**src/rtl/mc_pkg.sv**
```systemverilog
// Shared types and constants for the multi-cycle MIPS controller.
package mc_pkg;

  typedef enum logic [3:0] {
    S_FETCH   = 4'd0,
    S_DECODE  = 4'd1,
    S_MEMADR  = 4'd2,
    S_MEMRD   = 4'd3,
    S_MEMWB   = 4'd4,
    S_MEMWR   = 4'd5,
    S_EXE_R   = 4'd6,
    S_EXE_I   = 4'd7,
    S_ALUWB_R = 4'd8,
    S_ALUWB_I = 4'd9,
    S_BRANCH  = 4'd10,
    S_JUMP    = 4'd11
  } state_t;

  typedef enum logic [3:0] {
    C_ADDU = 4'd0,
    C_SUBU = 4'd1,
    C_ORI  = 4'd2,
    C_LUI  = 4'd3,
    C_LW   = 4'd4,
    C_SW   = 4'd5,
    C_BEQ  = 4'd6,
    C_J    = 4'd7,
    C_NONE = 4'd8
  } iclass_t;

  localparam logic [5:0] OP_RTYPE = 6'h00;
  localparam logic [5:0] OP_ORI   = 6'h0D;
  localparam logic [5:0] OP_LUI   = 6'h0F;
  localparam logic [5:0] OP_LW    = 6'h23;
  localparam logic [5:0] OP_SW    = 6'h2B;
  localparam logic [5:0] OP_BEQ   = 6'h04;
  localparam logic [5:0] OP_J     = 6'h02;

  localparam logic [5:0] FN_ADDU  = 6'h21;
  localparam logic [5:0] FN_SUBU  = 6'h23;

  localparam logic [3:0] ALU_ADD  = 4'b0000;
  localparam logic [3:0] ALU_SUB  = 4'b0001;
  localparam logic [3:0] ALU_OR   = 4'b0010;
  localparam logic [3:0] ALU_LUI  = 4'b0011;

  localparam logic [1:0] SRCB_BUSB    = 2'b00;
  localparam logic [1:0] SRCB_FOUR    = 2'b01;
  localparam logic [1:0] SRCB_IMM     = 2'b10;
  localparam logic [1:0] SRCB_IMM_SH2 = 2'b11;

  localparam logic [1:0] PCSRC_ALU    = 2'b00;
  localparam logic [1:0] PCSRC_ALUOUT = 2'b01;
  localparam logic [1:0] PCSRC_JUMP   = 2'b10;

endpackage

```
**src/rtl/mc_decode.sv**
```systemverilog
// Combinational instruction classifier: op/funct from the IR to a class and a legal flag.
module mc_decode
  import mc_pkg::*;
(
  input  logic [5:0] op,
  input  logic [5:0] funct,
  output iclass_t    iclass,
  output logic       legal
);

  // Map opcode (and funct for R-type) onto the supported instruction classes.
  always_comb begin
    iclass = C_NONE;
    legal  = 1'b0;
    case (op)
      OP_RTYPE: begin
        if (funct == FN_ADDU) begin
          iclass = C_ADDU;
          legal  = 1'b1;
        end else if (funct == FN_SUBU) begin
          iclass = C_SUBU;
          legal  = 1'b1;
        end
      end
      OP_ORI: begin iclass = C_ORI; legal = 1'b1; end
      OP_LUI: begin iclass = C_LUI; legal = 1'b1; end
      OP_LW:  begin iclass = C_LW;  legal = 1'b1; end
      OP_SW:  begin iclass = C_SW;  legal = 1'b1; end
      OP_BEQ: begin iclass = C_BEQ; legal = 1'b1; end
      OP_J:   begin iclass = C_J;   legal = 1'b1; end
      default: begin
        iclass = C_NONE;
        legal  = 1'b0;
      end
    endcase
  end

endmodule

```
**src/rtl/mc_ctrl.sv**
```systemverilog
// Multi-cycle controller: sequences the MIPS datapath over shared-memory cycles
// and counts retired instructions.
//
// state     | meaning
// ----------+-----------------------------------------------------------
// FETCH     | read instruction at PC, PC+4 -> PC and IR load on mem_ready
// DECODE    | classify IR, branch target -> ALUOut
// MEMADR    | base + sign-extended offset -> ALUOut
// MEMRD     | load data read at ALUOut, wait for mem_ready
// MEMWB     | MDR -> rt
// MEMWR     | store busB at ALUOut, wait for mem_ready
// EXE_R     | busA op busB (addu/subu)
// EXE_I     | busA op zero-extended imm (ori/lui)
// ALUWB_R   | ALUOut -> rd
// ALUWB_I   | ALUOut -> rt
// BRANCH    | compare busA/busB, conditional PC write from ALUOut
// JUMP      | PC <- jump target
module mc_ctrl
  import mc_pkg::*;
#(
  parameter int CNT_W = 32
) (
  input  logic             clk,
  input  logic             reset,
  input  logic [5:0]       op,
  input  logic [5:0]       funct,
  input  logic             zero,
  input  logic             mem_ready,
  output logic             pc_wr,
  output logic             pc_wr_cond,
  output logic [1:0]       pc_src,
  output logic             iord,
  output logic             mem_rd,
  output logic             mem_wr,
  output logic             ir_wr,
  output logic             reg_wr,
  output logic             reg_dst,
  output logic             mem_to_reg,
  output logic             ext_op,
  output logic             alu_src_a,
  output logic [1:0]       alu_src_b,
  output logic [3:0]       alu_ctr,
  output logic             illegal,
  output logic [CNT_W-1:0] instr_cnt
);

  state_t           state_q;
  state_t           state_d;
  iclass_t          iclass;
  logic             legal;
  logic             cnt_inc;
  logic [CNT_W-1:0] cnt_q;

  // The beq decision is taken in the datapath (pc_wr_cond & zero), so the
  // controller only carries the flag through.
  logic unused_zero;
  assign unused_zero = zero;

  mc_decode u_decode (
    .op     (op),
    .funct  (funct),
    .iclass (iclass),
    .legal  (legal)
  );

  // State register.
  always_ff @(posedge clk) begin
    if (reset) state_q <= S_FETCH;
    else       state_q <= state_d;
  end

  // Retired-instruction counter, wraps naturally.
  always_ff @(posedge clk) begin
    if (reset)        cnt_q <= '0;
    else if (cnt_inc) cnt_q <= cnt_q + CNT_W'(1);
  end

  // Count is forced to zero while reset is held so nothing stale is visible.
  assign instr_cnt = reset ? '0 : cnt_q;

  // Next-state and per-state output decode; reset masks every output.
  always_comb begin
    state_d    = state_q;
    cnt_inc    = 1'b0;
    pc_wr      = 1'b0;
    pc_wr_cond = 1'b0;
    pc_src     = PCSRC_ALU;
    iord       = 1'b0;
    mem_rd     = 1'b0;
    mem_wr     = 1'b0;
    ir_wr      = 1'b0;
    reg_wr     = 1'b0;
    reg_dst    = 1'b0;
    mem_to_reg = 1'b0;
    ext_op     = 1'b0;
    alu_src_a  = 1'b0;
    alu_src_b  = SRCB_BUSB;
    alu_ctr    = ALU_ADD;
    illegal    = 1'b0;

    case (state_q)
      S_FETCH: begin
        mem_rd    = 1'b1;
        alu_src_b = SRCB_FOUR;
        if (mem_ready) begin
          ir_wr   = 1'b1;
          pc_wr   = 1'b1;
          state_d = S_DECODE;
        end
      end
      S_DECODE: begin
        alu_src_b = SRCB_IMM_SH2;
        ext_op    = 1'b1;
        if (!legal) begin
          illegal = 1'b1;
          state_d = S_FETCH;
        end else begin
          case (iclass)
            C_LW, C_SW:     state_d = S_MEMADR;
            C_ADDU, C_SUBU: state_d = S_EXE_R;
            C_ORI, C_LUI:   state_d = S_EXE_I;
            C_BEQ:          state_d = S_BRANCH;
            C_J:            state_d = S_JUMP;
            default:        state_d = S_FETCH;
          endcase
        end
      end
      S_MEMADR: begin
        alu_src_a = 1'b1;
        alu_src_b = SRCB_IMM;
        ext_op    = 1'b1;
        state_d   = (iclass == C_LW) ? S_MEMRD : S_MEMWR;
      end
      S_MEMRD: begin
        mem_rd = 1'b1;
        iord   = 1'b1;
        if (mem_ready) state_d = S_MEMWB;
      end
      S_MEMWB: begin
        reg_wr     = 1'b1;
        mem_to_reg = 1'b1;
        cnt_inc    = 1'b1;
        state_d    = S_FETCH;
      end
      S_MEMWR: begin
        mem_wr = 1'b1;
        iord   = 1'b1;
        if (mem_ready) begin
          cnt_inc = 1'b1;
          state_d = S_FETCH;
        end
      end
      S_EXE_R: begin
        alu_src_a = 1'b1;
        alu_src_b = SRCB_BUSB;
        alu_ctr   = (iclass == C_SUBU) ? ALU_SUB : ALU_ADD;
        state_d   = S_ALUWB_R;
      end
      S_EXE_I: begin
        alu_src_a = 1'b1;
        alu_src_b = SRCB_IMM;
        alu_ctr   = (iclass == C_LUI) ? ALU_LUI : ALU_OR;
        state_d   = S_ALUWB_I;
      end
      S_ALUWB_R: begin
        reg_wr  = 1'b1;
        reg_dst = 1'b1;
        cnt_inc = 1'b1;
        state_d = S_FETCH;
      end
      S_ALUWB_I: begin
        reg_wr  = 1'b1;
        cnt_inc = 1'b1;
        state_d = S_FETCH;
      end
      S_BRANCH: begin
        alu_src_a  = 1'b1;
        alu_src_b  = SRCB_BUSB;
        alu_ctr    = ALU_SUB;
        pc_wr_cond = 1'b1;
        pc_src     = PCSRC_ALUOUT;
        cnt_inc    = 1'b1;
        state_d    = S_FETCH;
      end
      S_JUMP: begin
        pc_wr   = 1'b1;
        pc_src  = PCSRC_JUMP;
        cnt_inc = 1'b1;
        state_d = S_FETCH;
      end
      default: state_d = S_FETCH;
    endcase

    if (reset) begin
      pc_wr      = 1'b0;
      pc_wr_cond = 1'b0;
      pc_src     = PCSRC_ALU;
      iord       = 1'b0;
      mem_rd     = 1'b0;
      mem_wr     = 1'b0;
      ir_wr      = 1'b0;
      reg_wr     = 1'b0;
      reg_dst    = 1'b0;
      mem_to_reg = 1'b0;
      ext_op     = 1'b0;
      alu_src_a  = 1'b0;
      alu_src_b  = SRCB_BUSB;
      alu_ctr    = ALU_ADD;
      illegal    = 1'b0;
      cnt_inc    = 1'b0;
    end
  end

endmodule

```
**config.mk**
```make
export PLATFORM = ihp-sg13g2
export DESIGN_NAME = mc_ctrl
export DESIGN_NICKNAME = d
export VERILOG_FILES = /design/src/rtl/mc_pkg.sv /design/src/rtl/mc_decode.sv /design/src/rtl/mc_ctrl.sv
export SDC_FILE = /design/constraint.sdc
export NUM_CORES = 1
export LEC_CHECK = 0
export BUFFER_PORTS_ARGS = -buffer_cell sg13g2_buf_2
export CORE_MARGIN = 20
export CORE_UTILIZATION = 56
export DETAILED_ROUTE_END_ITERATION = 8
export MAX_ROUTING_LAYER = Metal4
export PLACE_DENSITY = 0.83
export SYNTH_ARGS = -nofsm -noshare
export SYNTH_HDL_FRONTEND = slang
export SYNTH_SLANG_ARGS = --single-unit
```
**constraint.sdc**
```tcl
create_clock -name clk -period 1.5 [get_ports clk]
set_clock_uncertainty 0.05 [all_clocks]
set_input_delay 0.075 -clock clk [delete_from_list [all_inputs] [get_ports clk]]
set_output_delay 0.075 -clock clk [all_outputs]
set_load 0.01 [all_outputs]
```
**ihp-sg13g2_excerpts/config.mk**
```make
# From ihp-sg13g2/config.mk (excerpt)
# The design's config.mk overrides what is set with ?=.
export DONT_USE_CELLS += \
sg13g2_lgcp_1 \
sg13g2_sighold \
sg13g2_slgcp_1 \
sg13g2_dfrbp_2
export CORE_MARGIN ?= 17.5
export PLACE_DENSITY ?= 0.65
export MIN_ROUTING_LAYER    ?= Metal2
export MAX_ROUTING_LAYER    ?= Metal5
```
**ihp-sg13g2_excerpts/tech.lef**
```lef
# From ihp-sg13g2/lef/sg13g2_tech.lef (excerpt)
LAYER Metal2
  TYPE ROUTING ;
  DIRECTION VERTICAL ;
  PITCH 0.48 ;
  WIDTH 0.20 ;
END Metal2
LAYER Metal3
  TYPE ROUTING ;
  DIRECTION HORIZONTAL ;
  PITCH 0.42 ;
  WIDTH 0.20 ;
END Metal3
LAYER Metal4
  TYPE ROUTING ;
  DIRECTION VERTICAL ;
  PITCH 0.48 ;
  WIDTH 0.20 ;
END Metal4
LAYER Metal5
  TYPE ROUTING ;
  DIRECTION HORIZONTAL ;
  PITCH 0.42 ;
  WIDTH 0.20 ;
END Metal5
# From ihp-sg13g2/lef/sg13g2_stdcell.lef (excerpt)
SITE CoreSite
  CLASS CORE ;
  SIZE 0.48 BY 3.78 ;
END CoreSite
```
**ihp-sg13g2_excerpts/setRC.tcl**
```tcl
# From ihp-sg13g2/setRC.tcl (excerpt)
# kohm/um and pF/um, for estimates until the routed wires are extracted.
set_layer_rc -layer Metal2 -resistance 2.53519E-03 -capacitance 1.69121E-04
set_layer_rc -layer Metal3 -resistance 1.54329E-03 -capacitance 1.82832E-04
set_layer_rc -layer Metal4 -resistance 6.31424E-04 -capacitance 1.66454E-04
set_layer_rc -layer Metal5 -resistance 6.84051E-04 -capacitance 8.57431E-05
set_wire_rc -signal -resistance 2.07259E-03 -capacitance 1.73072E-04
set_wire_rc -clock -resistance 2.48603E-03 -capacitance 1.44812E-04
```
**ihp-sg13g2_excerpts/cells.lib**
```liberty
/* An excerpt, not the whole library; the values are those that the flow read. It holds, for a
   selection of cell families, the type with the most total area after synthesis of run 1. Some
   cells of the worst setup path after synthesis of run 1 are included. Delay tables are given for
   some arcs of that path, cut to the rows and columns near its slews and loads. Where several
   tables fit an arc's edges, the slowest sets its delay; tables that set no delay on this path are
   left out. The other tables are samples, cut to their first index points. Everything else is left
   out. */
/* ihp-sg13g2/lib/sg13g2_stdcell_typ_1p20V_25C.lib */
library (sg13g2_stdcell_typ_1p20V_25C) {
  delay_model : table_lookup;
  capacitive_load_unit (1,pf);
  leakage_power_unit : "1pW";
  time_unit : "1ns";
  voltage_unit : "1V";
  input_threshold_pct_fall : 50;
  input_threshold_pct_rise : 50;
  nom_temperature : 25;
  nom_voltage : 1.2;
  output_threshold_pct_fall : 50;
  output_threshold_pct_rise : 50;
  slew_lower_threshold_pct_fall : 20;
  slew_lower_threshold_pct_rise : 20;
  slew_upper_threshold_pct_fall : 80;
  slew_upper_threshold_pct_rise : 80;
  operating_conditions (sg13g2_stdcell_typ_1p20V_25C) {
    process : 1;
    temperature : 25;
    voltage : 1.2;
  }
  power_lut_template (POWER_7x7ds1) {
    variable_1 : input_transition_time;
    variable_2 : total_output_net_capacitance;
  }
  lu_table_template (TIMING_DELAY_7x7ds1) {
    variable_1 : input_net_transition;
    variable_2 : total_output_net_capacitance;
  }
  power_lut_template (passive_POWER_7x1ds1) {
    variable_1 : input_transition_time;
  }
  cell (sg13g2_a21o_1) {
    area : 12.7008;
    pin (X) {
      direction : "output";
      function : "((A1*A2)+B1)";
      timing () {
        related_pin : "B1";
        timing_sense : positive_unate;
        timing_type : combinational;
        when : "(A1 * !A2)";
        cell_fall (TIMING_DELAY_7x7ds1) {
          index_1 ("0.0186, 0.0966");
          index_2 ("0.001, 0.0234");
          values ( \
            "0.0901402, 0.154753", \
            "0.12255, 0.187535" \
          );
        }
      }
    }
    pin (A1) {
      direction : "input";
      capacitance : 0.00271758;
      rise_capacitance : 0.00270998;
      fall_capacitance : 0.00272519;
    }
    pin (A2) {
      direction : "input";
      capacitance : 0.00280734;
      rise_capacitance : 0.00285139;
      fall_capacitance : 0.00276328;
    }
    pin (B1) {
      direction : "input";
      capacitance : 0.00263163;
      rise_capacitance : 0.00269596;
      fall_capacitance : 0.00256731;
    }
  }
  cell (sg13g2_a21oi_1) {
    area : 9.072;
    cell_leakage_power : 114.477;
    pin (Y) {
      direction : "output";
      function : "!((A1*A2)+B1)";
    }
    pin (A1) {
      direction : "input";
      capacitance : 0.00301392;
      rise_capacitance : 0.00298592;
      fall_capacitance : 0.00304192;
    }
    pin (A2) {
      direction : "input";
      capacitance : 0.00304949;
      rise_capacitance : 0.00309582;
      fall_capacitance : 0.00300316;
    }
    pin (B1) {
      direction : "input";
      capacitance : 0.00287829;
      rise_capacitance : 0.0029488;
      fall_capacitance : 0.00280779;
    }
  }
  cell (sg13g2_buf_4) {
    area : 14.5152;
    pin (X) {
      direction : "output";
      function : "A";
      timing () {
        related_pin : "A";
        timing_sense : positive_unate;
        timing_type : combinational;
        cell_fall (TIMING_DELAY_7x7ds1) {
          index_1 ("0.0186, 0.0966, 0.174");
          index_2 ("0.001, 0.0936");
          values ( \
            "0.0624446, 0.126646", \
            "0.0998451, 0.165055", \
            "0.124525, 0.191821" \
          );
        }
      }
    }
    pin (A) {
      direction : "input";
      capacitance : 0.00370215;
      rise_capacitance : 0.0038592;
      fall_capacitance : 0.00354511;
    }
  }
  cell (sg13g2_dfrbpq_1) {
    area : 48.9888;
    cell_leakage_power : 510.516;
    pin (Q) {
      direction : "output";
      function : "IQ";
      timing () {
        related_pin : "CLK";
        timing_sense : non_unate;
        timing_type : rising_edge;
        cell_rise (TIMING_DELAY_7x7ds1) {
          index_1 ("0.0186, 0.0966, 0.174");
          index_2 ("0.001, 0.0234");
          values ( \
            "0.156312, 0.221556", \
            "0.193883, 0.259702", \
            "0.219552, 0.28525" \
          );
        }
      }
    }
    pin (CLK) {
      direction : "input";
      capacitance : 0.00276968;
      rise_capacitance : 0.00296935;
      fall_capacitance : 0.00253673;
      internal_power () {
        rise_power (passive_POWER_7x1ds1) {
          index_1 ("0.0186, 0.0966, 0.174");
          values ( \
            "0.0110468, 0.0106605, 0.0106869" \
          );
        }
      }
    }
    pin (D) {
      direction : "input";
      capacitance : 0.00141962;
      rise_capacitance : 0.00140953;
      fall_capacitance : 0.00142972;
    }
    pin (RESET_B) {
      direction : "input";
      capacitance : 0.00508666;
      rise_capacitance : 0.00509659;
      fall_capacitance : 0.00507838;
    }
    ff (IQ,IQN) {
      clear : "RESET_B'";
      clocked_on : "CLK";
      next_state : "D";
    }
  }
  cell (sg13g2_mux2_1) {
    area : 18.144;
    pin (X) {
      direction : "output";
      function : "(!S*A0)+(S*A1)";
      timing () {
        related_pin : "S";
        timing_sense : negative_unate;
        timing_type : combinational;
        when : "(A0 * !A1)";
        cell_fall (TIMING_DELAY_7x7ds1) {
          index_1 ("0.0966, 0.174");
          index_2 ("0.001, 0.0234");
          values ( \
            "0.171992, 0.237997", \
            "0.193266, 0.259153" \
          );
        }
      }
    }
    pin (A0) {
      direction : "input";
      capacitance : 0.00278055;
      rise_capacitance : 0.00282301;
      fall_capacitance : 0.00273808;
    }
    pin (A1) {
      direction : "input";
      capacitance : 0.00288461;
      rise_capacitance : 0.0029269;
      fall_capacitance : 0.00284232;
    }
    pin (S) {
      direction : "input";
      capacitance : 0.00505031;
      rise_capacitance : 0.00509659;
      fall_capacitance : 0.00500403;
    }
  }
  cell (sg13g2_nand4_1) {
    area : 10.8864;
    pin (Y) {
      direction : "output";
      function : "!(A*B*C*D)";
      timing () {
        related_pin : "A";
        timing_sense : negative_unate;
        timing_type : combinational;
        cell_fall (TIMING_DELAY_7x7ds1) {
          index_1 ("0.0186, 0.0966");
          index_2 ("0.001, 0.0234");
          values ( \
            "0.0571422, 0.23621", \
            "0.0832838, 0.269501" \
          );
        }
      }
    }
    pin (A) {
      direction : "input";
      capacitance : 0.00287103;
      rise_capacitance : 0.00290247;
      fall_capacitance : 0.00283958;
    }
    pin (B) {
      direction : "input";
      capacitance : 0.00301034;
      rise_capacitance : 0.00310698;
      fall_capacitance : 0.00291369;
    }
    pin (C) {
      direction : "input";
      capacitance : 0.00302907;
      rise_capacitance : 0.00313842;
      fall_capacitance : 0.00291972;
    }
    pin (D) {
      direction : "input";
      capacitance : 0.00299934;
      rise_capacitance : 0.00312127;
      fall_capacitance : 0.00287742;
    }
  }
  cell (sg13g2_nor2b_1) {
    area : 9.072;
    cell_leakage_power : 130.258;
    pin (Y) {
      direction : "output";
      function : "!(A+!B_N)";
      internal_power () {
        related_pin : "B_N";
        rise_power (POWER_7x7ds1) {
          index_1 ("0.0186, 0.0966, 0.174");
          index_2 ("0.001, 0.0234, 0.039");
          values ( \
            "0.00436584, 0.0045332, 0.00452125", \
            "0.00426615, 0.00448037, 0.00457411", \
            "0.00423278, 0.00442954, 0.00443637" \
          );
        }
      }
    }
    pin (A) {
      direction : "input";
      capacitance : 0.00292348;
      rise_capacitance : 0.00299738;
      fall_capacitance : 0.00284958;
    }
    pin (B_N) {
      direction : "input";
      capacitance : 0.00226593;
      rise_capacitance : 0.00229613;
      fall_capacitance : 0.00223574;
    }
  }
  cell (sg13g2_nor3_1) {
    area : 9.072;
    pin (Y) {
      direction : "output";
      function : "!(A+B+C)";
      timing () {
        related_pin : "A";
        timing_sense : negative_unate;
        timing_type : combinational;
        cell_rise (TIMING_DELAY_7x7ds1) {
          index_1 ("0.0186, 0.0966");
          index_2 ("0.001, 0.0234, 0.039");
          values ( \
            "0.0767666, 0.275602, 0.412142", \
            "0.10234, 0.302984, 0.439952" \
          );
        }
      }
    }
    pin (A) {
      direction : "input";
      capacitance : 0.00301098;
      rise_capacitance : 0.00297013;
      fall_capacitance : 0.00305182;
    }
    pin (B) {
      direction : "input";
      capacitance : 0.00302226;
      rise_capacitance : 0.00301265;
      fall_capacitance : 0.00303188;
    }
    pin (C) {
      direction : "input";
      capacitance : 0.00289876;
      rise_capacitance : 0.00297618;
      fall_capacitance : 0.00282134;
    }
  }
  cell (sg13g2_or3_1) {
    area : 12.7008;
    pin (X) {
      direction : "output";
      function : "(A+B+C)";
      timing () {
        related_pin : "B";
        timing_sense : positive_unate;
        timing_type : combinational;
        cell_fall (TIMING_DELAY_7x7ds1) {
          index_1 ("0.0966, 0.174");
          index_2 ("0.001, 0.0234");
          values ( \
            "0.156272, 0.231527", \
            "0.177169, 0.254006" \
          );
        }
      }
    }
    pin (A) {
      direction : "input";
      capacitance : 0.00259423;
      rise_capacitance : 0.00260481;
      fall_capacitance : 0.00258366;
    }
    pin (B) {
      direction : "input";
      capacitance : 0.00252763;
      rise_capacitance : 0.00256438;
      fall_capacitance : 0.00249088;
    }
    pin (C) {
      direction : "input";
      capacitance : 0.00240308;
      rise_capacitance : 0.00249939;
      fall_capacitance : 0.00230678;
    }
  }
}
```
# Cells and area after synthesis of run 1, for the excerpt's cell types
# synth_cells_by_type
cell,count,area_um2
dfrbpq_1,36,1763.6
nor2b_1,31,281.2
a21oi_1,30,272.2
or3_1,18,228.6
nand4_1,17,185.1
mux2_1,6,108.9
nor3_1,7,63.5
buf_4,3,43.5
a21o_1,1,12.7
other types (24),190,1774.4
total,339,4733.7

# Worst setup path after synthesis of run 1, arc by arc
# No wires, ideal clock.
# synth_path_start
path_type,reg2reg
launch_clock_arrival_ns,0.0000
# synth_path_arcs
cell,arc,edges,input_slew_ns,load_pF,arc_delay_ns
dfrbpq_1,CLK to Q,rise to rise,0.0000,0.0163,0.1919
nand4_1,A to Y,rise to fall,0.0760,0.0084,0.1369
or3_1,B to X,fall to fall,0.1334,0.0081,0.1902
a21o_1,B1 to X,fall to fall,0.0504,0.0036,0.1107
buf_4,A to X,fall to fall,0.0298,0.0284,0.0869
nor3_1,A to Y,fall to rise,0.0366,0.0051,0.1191
mux2_1,S to X,rise to fall,0.1108,0.0014,0.1772
# synth_capture
t_arrival_ns,1.0128
required_ns,1.3280
slack_ns,0.3152

==> impl_metrics.xml, run 1 <==
<?xml version="1.0" encoding="UTF-8"?>
<metrics>
  <group name="power">
    <metric name="post-layout-total-power" unit="mW">1.97</metric>
    <metric name="combinationalPowerShare" unit="%">9.9</metric>
    <metric name="sequentialPowerShare" unit="%">66.7</metric>
    <metric name="p_clk_share" unit="%">23.4</metric>
    <metric name="cell_area_power_density" unit="nW/um2">344</metric>
    <metric name="power.switching" unit="mW">0.359</metric>
    <metric name="internal_power" unit="mW">1.62</metric>
    <metric name="vdd.ir_drop.worst" unit="V">0.00563</metric>
    <metric name="netSwitchingFraction" unit="%">18.2</metric>
    <metric name="leakage" unit="nW">164</metric>
  </group>
  <group name="sta">
    <metric name="fin_tns_setup" unit="ns">0</metric>
    <metric name="max_fanout_violation_count" unit="">0</metric>
    <metric name="maxSlewHeadroom" unit="%">89.8</metric>
    <metric name="fmaxAchievable" unit="GHz">0.714</metric>
    <metric name="grt_setup_unrepaired" unit="">no</metric>
    <metric name="hold_viol" unit="">0</metric>
    <metric name="min_period" unit="ns">1.40</metric>
    <metric name="tightestPinTransition" unit="ns">0.255</metric>
    <metric name="max_slew_violation_count" unit="">0</metric>
    <metric name="min_period_over_period" unit="%">93.3</metric>
    <metric name="setup_violations" unit="">0</metric>
  </group>
  <group name="worst_setup_path">
    <metric name="crit_fanout" unit="">7</metric>
    <metric name="cells_along_the_critical_path" unit="">nand4_1 -&gt; or3_1 -&gt; a21o_2 -&gt; buf_2 -&gt; or4_1 -&gt; a21oi_1</metric>
    <metric name="worst-endpoint-arrival" unit="ns">1.45</metric>
    <metric name="startpoint_type" unit="">register</metric>
    <metric name="critPathCaptureType" unit="">register</metric>
    <metric name="cp.required" unit="ns">1.55</metric>
    <metric name="critPathSlowestCell" unit="">sg13g2_dfrbpq_1</metric>
    <metric name="critical_path_class" unit="">register to register</metric>
    <metric name="slowest_delay" unit="ns">0.24</metric>
  </group>
  <group name="min_path">
    <metric name="min-delay-path-class" unit="">primary input to register</metric>
  </group>
  <group name="cts">
    <metric name="clockBufferDepth" unit="">2</metric>
    <metric name="cts_max_level" unit="">3</metric>
    <metric name="worst_skew_pair.late_latency" unit="ns">0.23</metric>
    <metric name="clock_tree_from_tritoncts" unit="">done</metric>
    <metric name="cts_num_sinks" unit="">36</metric>
    <metric name="worst_setup_hold_path_clk_slew" unit="ns">0.05</metric>
    <metric name="root_buffer_master" unit="">sg13g2_buf_4</metric>
    <metric name="cts_buffers" unit="">9</metric>
  </group>
  <group name="die">
    <metric name="ios" unit="">68</metric>
    <metric name="initial_utilization" unit="%">59.4</metric>
    <metric name="floorplan.die_area" unit="um2">17400</metric>
    <metric name="tapCellCount" unit="">0</metric>
    <metric name="die_width" unit="um">132</metric>
    <metric name="rows" unit="">23</metric>
    <metric name="die_height" unit="um">132</metric>
    <metric name="core-area" unit="um2">7970</metric>
  </group>
  <group name="finish">
    <metric name="nNetsFinal" unit="">475</metric>
    <metric name="commonest_non_fill_non_tap_cells_in_the_layout" unit="">sg13g2_buf_2 (70), sg13g2_tiehi (36), sg13g2_dfrbpq_1 (35)</metric>
    <metric name="post_route_cells_drive_above_1_share" unit="%">19.5</metric>
    <metric name="layout_commonest_cell" unit="">sg13g2_buf_2</metric>
    <metric name="area_growth" unit="%">21.4</metric>
    <metric name="instances_no_fill" unit="">461</metric>
    <metric name="layout.core_utilization" unit="%">72.1</metric>
    <metric name="n_antenna_cell" unit="">0</metric>
    <metric name="multi_input_area" unit="um2">2630</metric>
    <metric name="final.fill_count" unit="">399</metric>
    <metric name="seq_area" unit="um2">1770</metric>
  </group>
  <group name="yosys">
    <metric name="synth_seq_cells" unit="">36</metric>
    <metric name="synth_top_flop_cell" unit="">sg13g2_dfrbpq_1</metric>
    <metric name="synthCells" unit="">339</metric>
    <metric name="synthesis.area" unit="um2">4730</metric>
    <metric name="synth.avg_cell_area" unit="um2">14.0</metric>
    <metric name="synth_seq_area_share" unit="%">37.3</metric>
    <metric name="ys.warnings.count" unit="">1</metric>
    <metric name="synth.lib_cells_used.distinct" unit="">33</metric>
  </group>
  <group name="global_routing">
    <metric name="grtUsageTotal" unit="%">10.9</metric>
    <metric name="gr-usage-metal3" unit="%">11.7</metric>
    <metric name="globalRoutemetal2Util" unit="%">20.7</metric>
    <metric name="grt_pass1_wl" unit="um">15800</metric>
    <metric name="grt_start_max_net_pins" unit="">9</metric>
    <metric name="metal4_usage" unit="%">0</metric>
    <metric name="layer_with_the_highest_usage_after_global_routing" unit="">Metal2</metric>
    <metric name="number_of_global_route_vias_before_repair" unit="">2641</metric>
    <metric name="grt-ovfl-total" unit="">0</metric>
    <metric name="number_of_antenna_violations_at_the_first_check_in_global_routing" unit="">0</metric>
  </group>
  <group name="placed_design">
    <metric name="io_buffer_count" unit="">64</metric>
    <metric name="gpl.final_weighted_congestion" unit="">0.677</metric>
    <metric name="numPlacedInstances" unit="">445</metric>
    <metric name="place_hpwl" unit="um">7770</metric>
  </group>
  <group name="drt">
    <metric name="metal2_length" unit="um">5340</metric>
    <metric name="routed-wl-metal4" unit="um">228</metric>
    <metric name="route.detailed.wl_per_inst" unit="um">21.1</metric>
    <metric name="drtAntennaViolNets" unit="">0</metric>
    <metric name="via_per_inst" unit="">5.70</metric>
    <metric name="wl" unit="um">9710</metric>
    <metric name="drt-initial-drc-count" unit="">171</metric>
    <metric name="routed-wl-metal3" unit="um">4140</metric>
    <metric name="routed_via_count" unit="">2630</metric>
    <metric name="drt_pre_antenna_iters" unit="">4</metric>
    <metric name="detail_route.drc_violations" unit="">0</metric>
  </group>
  <group name="status">
    <metric name="run_status" unit="">finished clean</metric>
  </group>
  <group name="flow_run">
    <metric name="drv_cap" unit="">0</metric>
  </group>
</metrics>
## stage by stage
step           setup slack, ns  hold WS, ns  cell area (um2)
2_1_floorplan            0.315        0.181             5000
3_3_place_gp             0.145        0.244             5540
3_5_place_dp             0.106        0.255             5540
4_1_cts                0.00267       0.0836             5700
5_1_grt               0.000142       0.0974             5750
6_report                 0.100       0.0922             5750
## path summary, 6_finish.rpt
check             slack (ns)         to  startpoint  depth (start not counted)
setup / recovery        0.10  cnt_q[27]    cnt_q[2]                          6
hold / removal          0.09   cnt_q[2]       reset                          3
setup reg to reg        0.10  cnt_q[27]    cnt_q[2]                          6
hold reg to reg         0.27  cnt_q[28]   cnt_q[28]                          2
## synth_stat cells, types with 3 or more instances
cell type | number | area (um2)
sg13g2_dfrbpq_1 | 36 | 1760
sg13g2_nor2_1 | 32 | 232
sg13g2_nor2b_1 | 31 | 281
sg13g2_a21oi_1 | 30 | 272
sg13g2_o21ai_1 | 30 | 272
sg13g2_or3_1 | 18 | 229
sg13g2_buf_1 | 17 | 123
sg13g2_nand2_1 | 17 | 123
sg13g2_nand4_1 | 17 | 185
sg13g2_nand3_1 | 16 | 145
sg13g2_inv_1 | 13 | 70.8
sg13g2_and2_1 | 9 | 81.6
sg13g2_nand2b_1 | 9 | 81.6
sg13g2_xnor2_1 | 8 | 116
sg13g2_nor3_1 | 7 | 63.5
sg13g2_mux2_1 | 6 | 109
sg13g2_nor4_1 | 6 | 65.3
sg13g2_or2_1 | 5 | 45.4
sg13g2_and3_1 | 4 | 50.8
sg13g2_buf_8 | 4 | 94.3
sg13g2_nand3b_1 | 4 | 50.8
sg13g2_buf_4 | 3 | 43.5
sg13g2_or4_1 | 3 | 43.5
## what timing repair did
action / in CTS / in global routing
resized for setup: 1 / 8
gates cloned: 0 / 0
setup buffers: 0 / 3
setup endpoints to repair: 1 / 5
hold buffers: 0 / 0
pin swaps: 0 / 3
## kinds of logic after synthesis
kind of cell              share of synthesized area, %
buffers and inverters                             7.01
and+or+nand+nor                                   37.5
xor gates and xnor gates                          2.45
AOI/OAI and AO/OA                                 13.1
DFF                                               37.3
other                                            0.307
muxes                                             2.30
## state kept, by name, summed over array words and instances (netlist names)
name,flops
state_q,4
cnt_q,32
## power groups by stage
stage	logic [mW]	registers, mW	clock network (mW)
6_report	0.195	1.32	0.462
5_1_grt	0.219	1.32	0.503
4_1_cts	0.188	1.32	0.468
3_5_place_dp	0.187	1.33	0
3_3_place_gp	0.181	1.33	0
2_1_floorplan	0.129	1.33	0
## worst max-delay path, delay by kind of cell (launching register included)
kind	cells	cell delay, ns
AND/OR/NAND/NOR	3	0.60
AO/OA/AOI/OAI	2	0.26
flip-flops	1	0.24
buffers and inverters	1	0.12
## cell type report
type	instances	area share [%]
multi-input combinational	264	45.8
timing repair buffer	97	14.8
clock buffer	9	2.27
sequential	36	30.7
clock inverter	4	0.379
tie	38	4.80
inverter	13	1.23
## layer usage
metal   share of wire, %  vias to the layer above
Metal1                 -                     1415
Metal2                55                     1157
Metal3                43                       58
Metal4               2.3                        0
Metal5                 0                        -
Note: power is estimated with default switching activity, not from simulation.
==> inputs of run 2 (changes only) <==
Settings changed: CTS_CLUSTER_SIZE set to 8, SETUP_SLACK_MARGIN set to 0.4.
Clock period 1.5 ns to 1.38 ns, I/O delays scaled along.
==> impl_metrics.xml, run 2 (synthesized netlist as in run 1, its figures left out) <==
<?xml version="1.0" encoding="UTF-8"?>
<metrics>
  <group name="die">
    <metric name="tapCellCount" unit="">0</metric>
    <metric name="die_width" unit="um">132</metric>
    <metric name="ios" unit="">68</metric>
    <metric name="floorplan.die_area" unit="um2">17400</metric>
    <metric name="core-area" unit="um2">7970</metric>
    <metric name="die_height" unit="um">132</metric>
    <metric name="rows" unit="">23</metric>
    <metric name="initial_utilization" unit="%">59.4</metric>
  </group>
  <group name="drt">
    <metric name="routed-wl-metal4" unit="um">1200</metric>
    <metric name="routed_via_count" unit="">3212</metric>
    <metric name="maxUsedRoutingLayer" unit="">Metal4</metric>
    <metric name="drtAntennaViolNets" unit="">0</metric>
    <metric name="routed-wl-metal3" unit="um">5210</metric>
    <metric name="detail_route.drc_violations" unit="">0</metric>
    <metric name="via_per_inst" unit="">6.00</metric>
    <metric name="route.detailed.wl_per_inst" unit="um">24.2</metric>
    <metric name="drt-initial-drc-count" unit="">318</metric>
    <metric name="wl" unit="um">13000</metric>
    <metric name="metal2_length" unit="um">6550</metric>
    <metric name="drt_pre_antenna_iters" unit="">4</metric>
  </group>
  <group name="min_path">
    <metric name="holdPathEnd" unit="">cnt_q[5]</metric>
    <metric name="min-delay-path-class" unit="">primary input to register</metric>
    <metric name="worstHoldStart" unit="">reset</metric>
    <metric name="holdPathStages" unit="">3</metric>
  </group>
  <group name="finish">
    <metric name="seq_area" unit="um2">1800</metric>
    <metric name="commonest_non_fill_non_tap_cells_in_the_layout" unit="">sg13g2_buf_2 (91), sg13g2_buf_1 (56), sg13g2_tiehi (36)</metric>
    <metric name="nNetsFinal" unit="">548</metric>
    <metric name="largest_register" unit="">cnt_q</metric>
    <metric name="reg_top3" unit="">cnt_q (32), state_q (4)</metric>
    <metric name="area_growth" unit="%">46.9</metric>
    <metric name="layout_commonest_cell" unit="">sg13g2_buf_2</metric>
    <metric name="largest_reg_flops" unit="">32</metric>
    <metric name="final.fill_count" unit="">254</metric>
    <metric name="multi_input_area" unit="um2">2810</metric>
    <metric name="post_route_cells_drive_above_1_share" unit="%">34.2</metric>
    <metric name="n_antenna_cell" unit="">0</metric>
  </group>
  <group name="power">
    <metric name="power.switching" unit="mW">0.437</metric>
    <metric name="netSwitchingFraction" unit="%">19.4</metric>
    <metric name="sequentialPowerShare" unit="%">63.8</metric>
    <metric name="vdd.ir_drop.worst" unit="V">0.00291</metric>
    <metric name="cell_area_power_density" unit="nW/um2">324</metric>
    <metric name="post-layout-total-power" unit="mW">2.25</metric>
    <metric name="leakage" unit="nW">127</metric>
    <metric name="combinationalPowerShare" unit="%">13.2</metric>
    <metric name="internal_power" unit="mW">1.81</metric>
    <metric name="p_clk_share" unit="%">23.0</metric>
  </group>
  <group name="worst_setup_path">
    <metric name="crit_family" unit="">simple AND/OR/NAND/NOR gates</metric>
    <metric name="critical_path.reg2reg.startpoint" unit="">cnt_q[5]</metric>
    <metric name="slowest_delay" unit="ns">0.24</metric>
    <metric name="crit_fanout" unit="">7</metric>
    <metric name="cells_along_the_critical_path" unit="">nand4_1 -&gt; or3_1 -&gt; a21o_1 -&gt; buf_8 -&gt; or4_1 -&gt; a21oi_2</metric>
    <metric name="worst-endpoint-arrival" unit="ns">1.36</metric>
    <metric name="worst_r2r_endpoint" unit="">cnt_q[27]</metric>
    <metric name="worstSetupStartpoint" unit="">cnt_q[5]</metric>
    <metric name="cp.required" unit="ns">1.44</metric>
    <metric name="critical_path_buf_inv_count" unit="">1</metric>
    <metric name="startpoint_type" unit="">register</metric>
    <metric name="timing.reg2reg.worst_path_depth" unit="">6</metric>
    <metric name="worst-r2r-setup-slack" unit="ns">0.08</metric>
    <metric name="critPathSlowestCell" unit="">sg13g2_or4_1</metric>
    <metric name="critPathCaptureType" unit="">register</metric>
    <metric name="critical_path_class" unit="">register to register</metric>
  </group>
  <group name="sta">
    <metric name="final.hold.worst_slack" unit="ns">0.0776</metric>
    <metric name="max_slew_violation_count" unit="">0</metric>
    <metric name="grt_setup_unrepaired" unit="">yes</metric>
    <metric name="setup_violations" unit="">0</metric>
    <metric name="hold_viol" unit="">0</metric>
    <metric name="maxSlewHeadroom" unit="%">90.5</metric>
    <metric name="tightestPinTransition" unit="ns">0.239</metric>
    <metric name="fin_tns_setup" unit="ns">0</metric>
    <metric name="fmaxAchievable" unit="GHz">0.769</metric>
    <metric name="max_fanout_violation_count" unit="">0</metric>
    <metric name="min_period" unit="ns">1.30</metric>
    <metric name="min_period_over_period" unit="%">94.3</metric>
    <metric name="post-route-worst-setup-slack" unit="ns">0.0792</metric>
  </group>
  <group name="global_routing">
    <metric name="number_of_global_route_vias_before_repair" unit="">2893</metric>
    <metric name="grtUsageTotal" unit="%">12.5</metric>
    <metric name="grt-ovfl-total" unit="">0</metric>
    <metric name="grt_start_max_net_pins" unit="">9</metric>
    <metric name="number_of_antenna_violations_at_the_first_check_in_global_routing" unit="">0</metric>
    <metric name="grt_pass1_wl" unit="um">17900</metric>
  </group>
  <group name="cts">
    <metric name="cts_buffers" unit="">9</metric>
    <metric name="clockBufferDepth" unit="">2</metric>
    <metric name="worst_setup_hold_path_clk_slew" unit="ns">0.05</metric>
    <metric name="root_buffer_master" unit="">sg13g2_buf_4</metric>
    <metric name="cts_num_sinks" unit="">36</metric>
    <metric name="worst_skew_pair.late_latency" unit="ns">0.23</metric>
    <metric name="cts_max_level" unit="">3</metric>
    <metric name="clock_tree_from_tritoncts" unit="">done</metric>
  </group>
  <group name="flow_run">
    <metric name="drv_cap" unit="">0</metric>
  </group>
  <group name="placed_design">
    <metric name="gpl.final_weighted_congestion" unit="">0.714</metric>
    <metric name="detailedPlace.worstSlack" unit="ns">0.0570</metric>
    <metric name="place_hpwl" unit="um">7780</metric>
    <metric name="io_buffer_count" unit="">64</metric>
  </group>
  <group name="status">
    <metric name="run_status" unit="">finished clean</metric>
  </group>
</metrics>
-- run 2: area by class of cell --
type	count	share of cell area, %
Clock buffer	10	1.98
Timing Repair Buffer	170	26.4
Sequential cell	36	25.9
Multi-Input combinational cell	264	40.5
Tie cell	38	3.97
Clock inverter	4	0.313
Inverter	13	1.02
-- run 2: how the worst max path moves through the flow --
stage | end | cells after the start
floorplan | cnt_q[23] | 7
global placement | cnt_q[23] | 7
detailed placement | cnt_q[27] | 6
CTS | cnt_q[12] | 7
global route | cnt_q[19] | 7
finish | cnt_q[27] | 6
-- run 2: stage by stage --
step | cell area (um2) | cells | util (%)
2_1_floorplan | 5020 | 375 | -
3_3_place_gp | 5660 | 458 | 71.0
3_5_place_dp | 5660 | 458 | 71.0
4_1_cts | 6570 | 512 | 82.4
5_1_grt | 6950 | 535 | 87.3
6_report | 6950 | 535 | 87.3
-- run 2: timing repair --
item,4_1_cts,5_1_grt
hold endpoints to repair,1,0
pin swaps,45,34
hold buffers,1,0
setup buffers,39,23
setup endpoints to repair,72,69
gates cloned,0,0
gates resized for setup,83,31
-- run 2: power groups by stage --
stage / logic (mW) / clock network [mW] / registers (mW)
3_3_place_gp: 0.197 / 0 / 1.45
6_report: 0.296 / 0.518 / 1.44
5_1_grt: 0.319 / 0.570 / 1.44
2_1_floorplan: 0.143 / 0 / 1.44
4_1_cts: 0.246 / 0.522 / 1.44
3_5_place_dp: 0.200 / 0 / 1.45
-- run 2: worst register-to-register path: stages, from the launching register on --
cell	delay [ns]
sg13g2_dfrbpq_2	0.19
sg13g2_nand4_1	0.16
sg13g2_or3_1	0.18
sg13g2_a21o_1	0.15
sg13g2_buf_8	0.11
sg13g2_or4_1	0.24
sg13g2_a21oi_2	0.09
-- run 2: routing by layer --
layer	global-route usage [%]	vias up
Metal3	13.2	201
Metal5	-	-
Metal1	-	1564
Metal2	23.8	1447
Metal4	0.135	0
==> inputs of run 3 (changes only) <==
--- a/constraint.sdc
+++ b/constraint.sdc
@@ -3,3 +3,3 @@
 set_input_delay 0.069 -clock clk [delete_from_list [all_inputs] [get_ports clk]]
 set_output_delay 0.069 -clock clk [all_outputs]
-set_load 0.01 [all_outputs]
+set_load 0.005 [all_outputs]
==> impl_metrics.xml, run 3 (synthesized netlist as in run 1, its figures left out) <==
<?xml version="1.0" encoding="UTF-8"?>
<metrics>
  <group name="status">
    <metric name="run_status" unit="">finished clean</metric>
  </group>
  <group name="sta">
    <metric name="maxSlewHeadroom" unit="%">89.4</metric>
    <metric name="hold_viol" unit="">0</metric>
    <metric name="grt_setup_unrepaired" unit="">yes</metric>
    <metric name="tightestPinTransition" unit="ns">0.266</metric>
    <metric name="fmaxAchievable" unit="GHz">0.741</metric>
    <metric name="max_fanout_violation_count" unit="">0</metric>
    <metric name="max_slew_violation_count" unit="">0</metric>
    <metric name="setup_violations" unit="">0</metric>
    <metric name="min_period_over_period" unit="%">97.9</metric>
    <metric name="min_period" unit="ns">1.35</metric>
    <metric name="post-route-worst-setup-slack" unit="ns">0.0296</metric>
    <metric name="final.hold.worst_slack" unit="ns">0.110</metric>
  </group>
  <group name="worst_setup_path">
    <metric name="timing.reg2reg.worst_path_depth" unit="">7</metric>
    <metric name="worst-endpoint-arrival" unit="ns">1.41</metric>
    <metric name="cp.required" unit="ns">1.44</metric>
    <metric name="critical_path_class" unit="">register to register</metric>
    <metric name="startpoint_type" unit="">register</metric>
    <metric name="critPathCaptureType" unit="">register</metric>
    <metric name="crit_family" unit="">compound AO/OA/AOI/OAI gates</metric>
    <metric name="critical_path_buf_inv_count" unit="">2</metric>
    <metric name="critical_path.reg2reg.startpoint" unit="">cnt_q[0]</metric>
    <metric name="worst-r2r-setup-slack" unit="ns">0.03</metric>
    <metric name="slowest_delay" unit="ns">0.26</metric>
    <metric name="crit_fanout" unit="">8</metric>
    <metric name="critPathSlowestCell" unit="">sg13g2_dfrbpq_1</metric>
    <metric name="cells_along_the_critical_path" unit="">nand2_1 -&gt; or3_1 -&gt; a21o_2 -&gt; buf_8 -&gt; buf_1 -&gt; o21ai_1 -&gt; a21oi_2</metric>
    <metric name="worst_r2r_endpoint" unit="">cnt_q[29]</metric>
    <metric name="worstSetupStartpoint" unit="">cnt_q[0]</metric>
  </group>
  <group name="cts">
    <metric name="clock_tree_from_tritoncts" unit="">done</metric>
    <metric name="cts_num_sinks" unit="">36</metric>
    <metric name="worst_setup_hold_path_clk_slew" unit="ns">0.05</metric>
    <metric name="worst_skew_pair.late_latency" unit="ns">0.23</metric>
    <metric name="cts_buffers" unit="">9</metric>
    <metric name="cts_max_level" unit="">3</metric>
    <metric name="clockBufferDepth" unit="">2</metric>
    <metric name="root_buffer_master" unit="">sg13g2_buf_4</metric>
  </group>
  <group name="finish">
    <metric name="reg_top3" unit="">cnt_q (32), state_q (4)</metric>
    <metric name="area_growth" unit="%">47.1</metric>
    <metric name="n_antenna_cell" unit="">0</metric>
    <metric name="largest_register" unit="">cnt_q</metric>
    <metric name="post_route_cells_drive_above_1_share" unit="%">34.5</metric>
    <metric name="instances_no_fill" unit="">545</metric>
    <metric name="largest_reg_flops" unit="">32</metric>
    <metric name="commonest_non_fill_non_tap_cells_in_the_layout" unit="">sg13g2_buf_2 (90), sg13g2_buf_1 (69), sg13g2_tiehi (36)</metric>
    <metric name="nNetsFinal" unit="">558</metric>
    <metric name="layout.core_utilization" unit="%">87.4</metric>
    <metric name="final.fill_count" unit="">254</metric>
    <metric name="layout_commonest_cell" unit="">sg13g2_buf_2</metric>
  </group>
  <group name="global_routing">
    <metric name="number_of_antenna_violations_at_the_first_check_in_global_routing" unit="">0</metric>
    <metric name="number_of_global_route_vias_before_repair" unit="">3080</metric>
    <metric name="grt_pass1_wl" unit="um">19100</metric>
    <metric name="grt_start_max_net_pins" unit="">9</metric>
    <metric name="grtUsageTotal" unit="%">13.2</metric>
    <metric name="grt-ovfl-total" unit="">0</metric>
  </group>
  <group name="drt">
    <metric name="routed_via_count" unit="">3526</metric>
    <metric name="route.detailed.wl_per_inst" unit="um">27.6</metric>
    <metric name="drt_pre_antenna_iters" unit="">5</metric>
    <metric name="drtAntennaViolNets" unit="">0</metric>
    <metric name="wl" unit="um">15100</metric>
    <metric name="detail_route.drc_violations" unit="">0</metric>
    <metric name="via_per_inst" unit="">6.47</metric>
    <metric name="drt-initial-drc-count" unit="">305</metric>
  </group>
  <group name="placed_design">
    <metric name="gpl.final_weighted_congestion" unit="">0.718</metric>
    <metric name="place_hpwl" unit="um">7760</metric>
    <metric name="numPlacedInstances" unit="">453</metric>
    <metric name="detailedPlace.worstSlack" unit="ns">0.0307</metric>
    <metric name="io_buffer_count" unit="">64</metric>
  </group>
  <group name="min_path">
    <metric name="worstHoldStart" unit="">reset</metric>
    <metric name="holdPathStages" unit="">3</metric>
    <metric name="holdPathEnd" unit="">cnt_q[0]</metric>
    <metric name="min-delay-path-class" unit="">primary input to register</metric>
  </group>
  <group name="power">
    <metric name="power.switching" unit="mW">0.451</metric>
    <metric name="cell_area_power_density" unit="nW/um2">328</metric>
    <metric name="netSwitchingFraction" unit="%">19.7</metric>
    <metric name="vdd.ir_drop.worst" unit="V">0.00417</metric>
    <metric name="leakage" unit="nW">124</metric>
    <metric name="sequentialPowerShare" unit="%">62.8</metric>
    <metric name="post-layout-total-power" unit="mW">2.29</metric>
    <metric name="internal_power" unit="mW">1.83</metric>
    <metric name="p_clk_share" unit="%">22.9</metric>
    <metric name="combinationalPowerShare" unit="%">14.3</metric>
  </group>
  <group name="die">
    <metric name="ios" unit="">68</metric>
    <metric name="die_height" unit="um">132</metric>
    <metric name="core-area" unit="um2">7970</metric>
    <metric name="floorplan.die_area" unit="um2">17400</metric>
    <metric name="die_width" unit="um">132</metric>
    <metric name="tapCellCount" unit="">0</metric>
    <metric name="initial_utilization" unit="%">59.4</metric>
    <metric name="rows" unit="">23</metric>
  </group>
  <group name="flow_run">
    <metric name="drv_cap" unit="">0</metric>
  </group>
</metrics>
==> run 3: cell types whose count changed in the layout (fill, tap and decap cells not counted), moves of 3 or more <==
cell / before / now
sg13g2_buf_1: 56 / 69
sg13g2_a21oi_1: 23 / 17
sg13g2_a21oi_2: 8 / 14
sg13g2_buf_4: 13 / 16
sg13g2_buf_8: 15 / 12
==> run 3: metrics by stage <==
stage / instance area (um2) / TNS (ns)
finish: 6960 / 0
global route: 6960 / -0.140
CTS: 6550 / 0
detailed placement: 5630 / 0
global placement: 5630 / 0
floorplan: 5020 / 0
==> run 3: final cells by class <==
cell class              count  area (um2)  share of cell area (%)
clock buffers              10         138                    1.98
clock inverters             4        21.8                   0.313
inverters                  13        70.8                    1.02
multi-input cells         264        2860                    41.1
flip-flops and latches     36        1800                    25.8
tie cells                  38         276                    3.96
repair buffers            180        1800                    25.9
==> run 3: power by group through the flow <==
stage / logic, mW / clock network, mW / registers [mW]
detailed placement: 0.193 / 0 / 1.45
CTS: 0.265 / 0.515 / 1.44
global route: 0.351 / 0.561 / 1.43
global placement: 0.187 / 0 / 1.45
floorplan: 0.137 / 0 / 1.44
finish: 0.327 / 0.523 / 1.44
==> run 3: timing repair <==
item                       CTS  global route
gates resized for setup     75            44
setup buffers               51            26
pin swaps                   37            35
hold endpoints to repair     2             0
setup endpoints to repair   70            72
hold buffers                 1             0
==> run 3: worst max-delay path by stage <==
| stage | to | cells after the start |
|---|---|---|
| finish | cnt_q[29] | 7 |
| global route | cnt_q[14] | 7 |
| CTS | cnt_q[17] | 7 |
| detailed placement | cnt_q[14] | 6 |
| global placement | cnt_q[23] | 7 |
| floorplan | cnt_q[23] | 7 |
==> run 3: worst min-delay path, stage by stage <==
cell and delay [ns]:
sg13g2_buf_2 0.09, sg13g2_buf_2 0.13, sg13g2_nor3_1 0.06
==> run 3: routing by layer <==
layer / track usage, % / wire length, um
Metal2: 25.3 / 7130
Metal4: 0.216 / 1940
Metal3: 13.9 / 5980
Metal5: - / 0
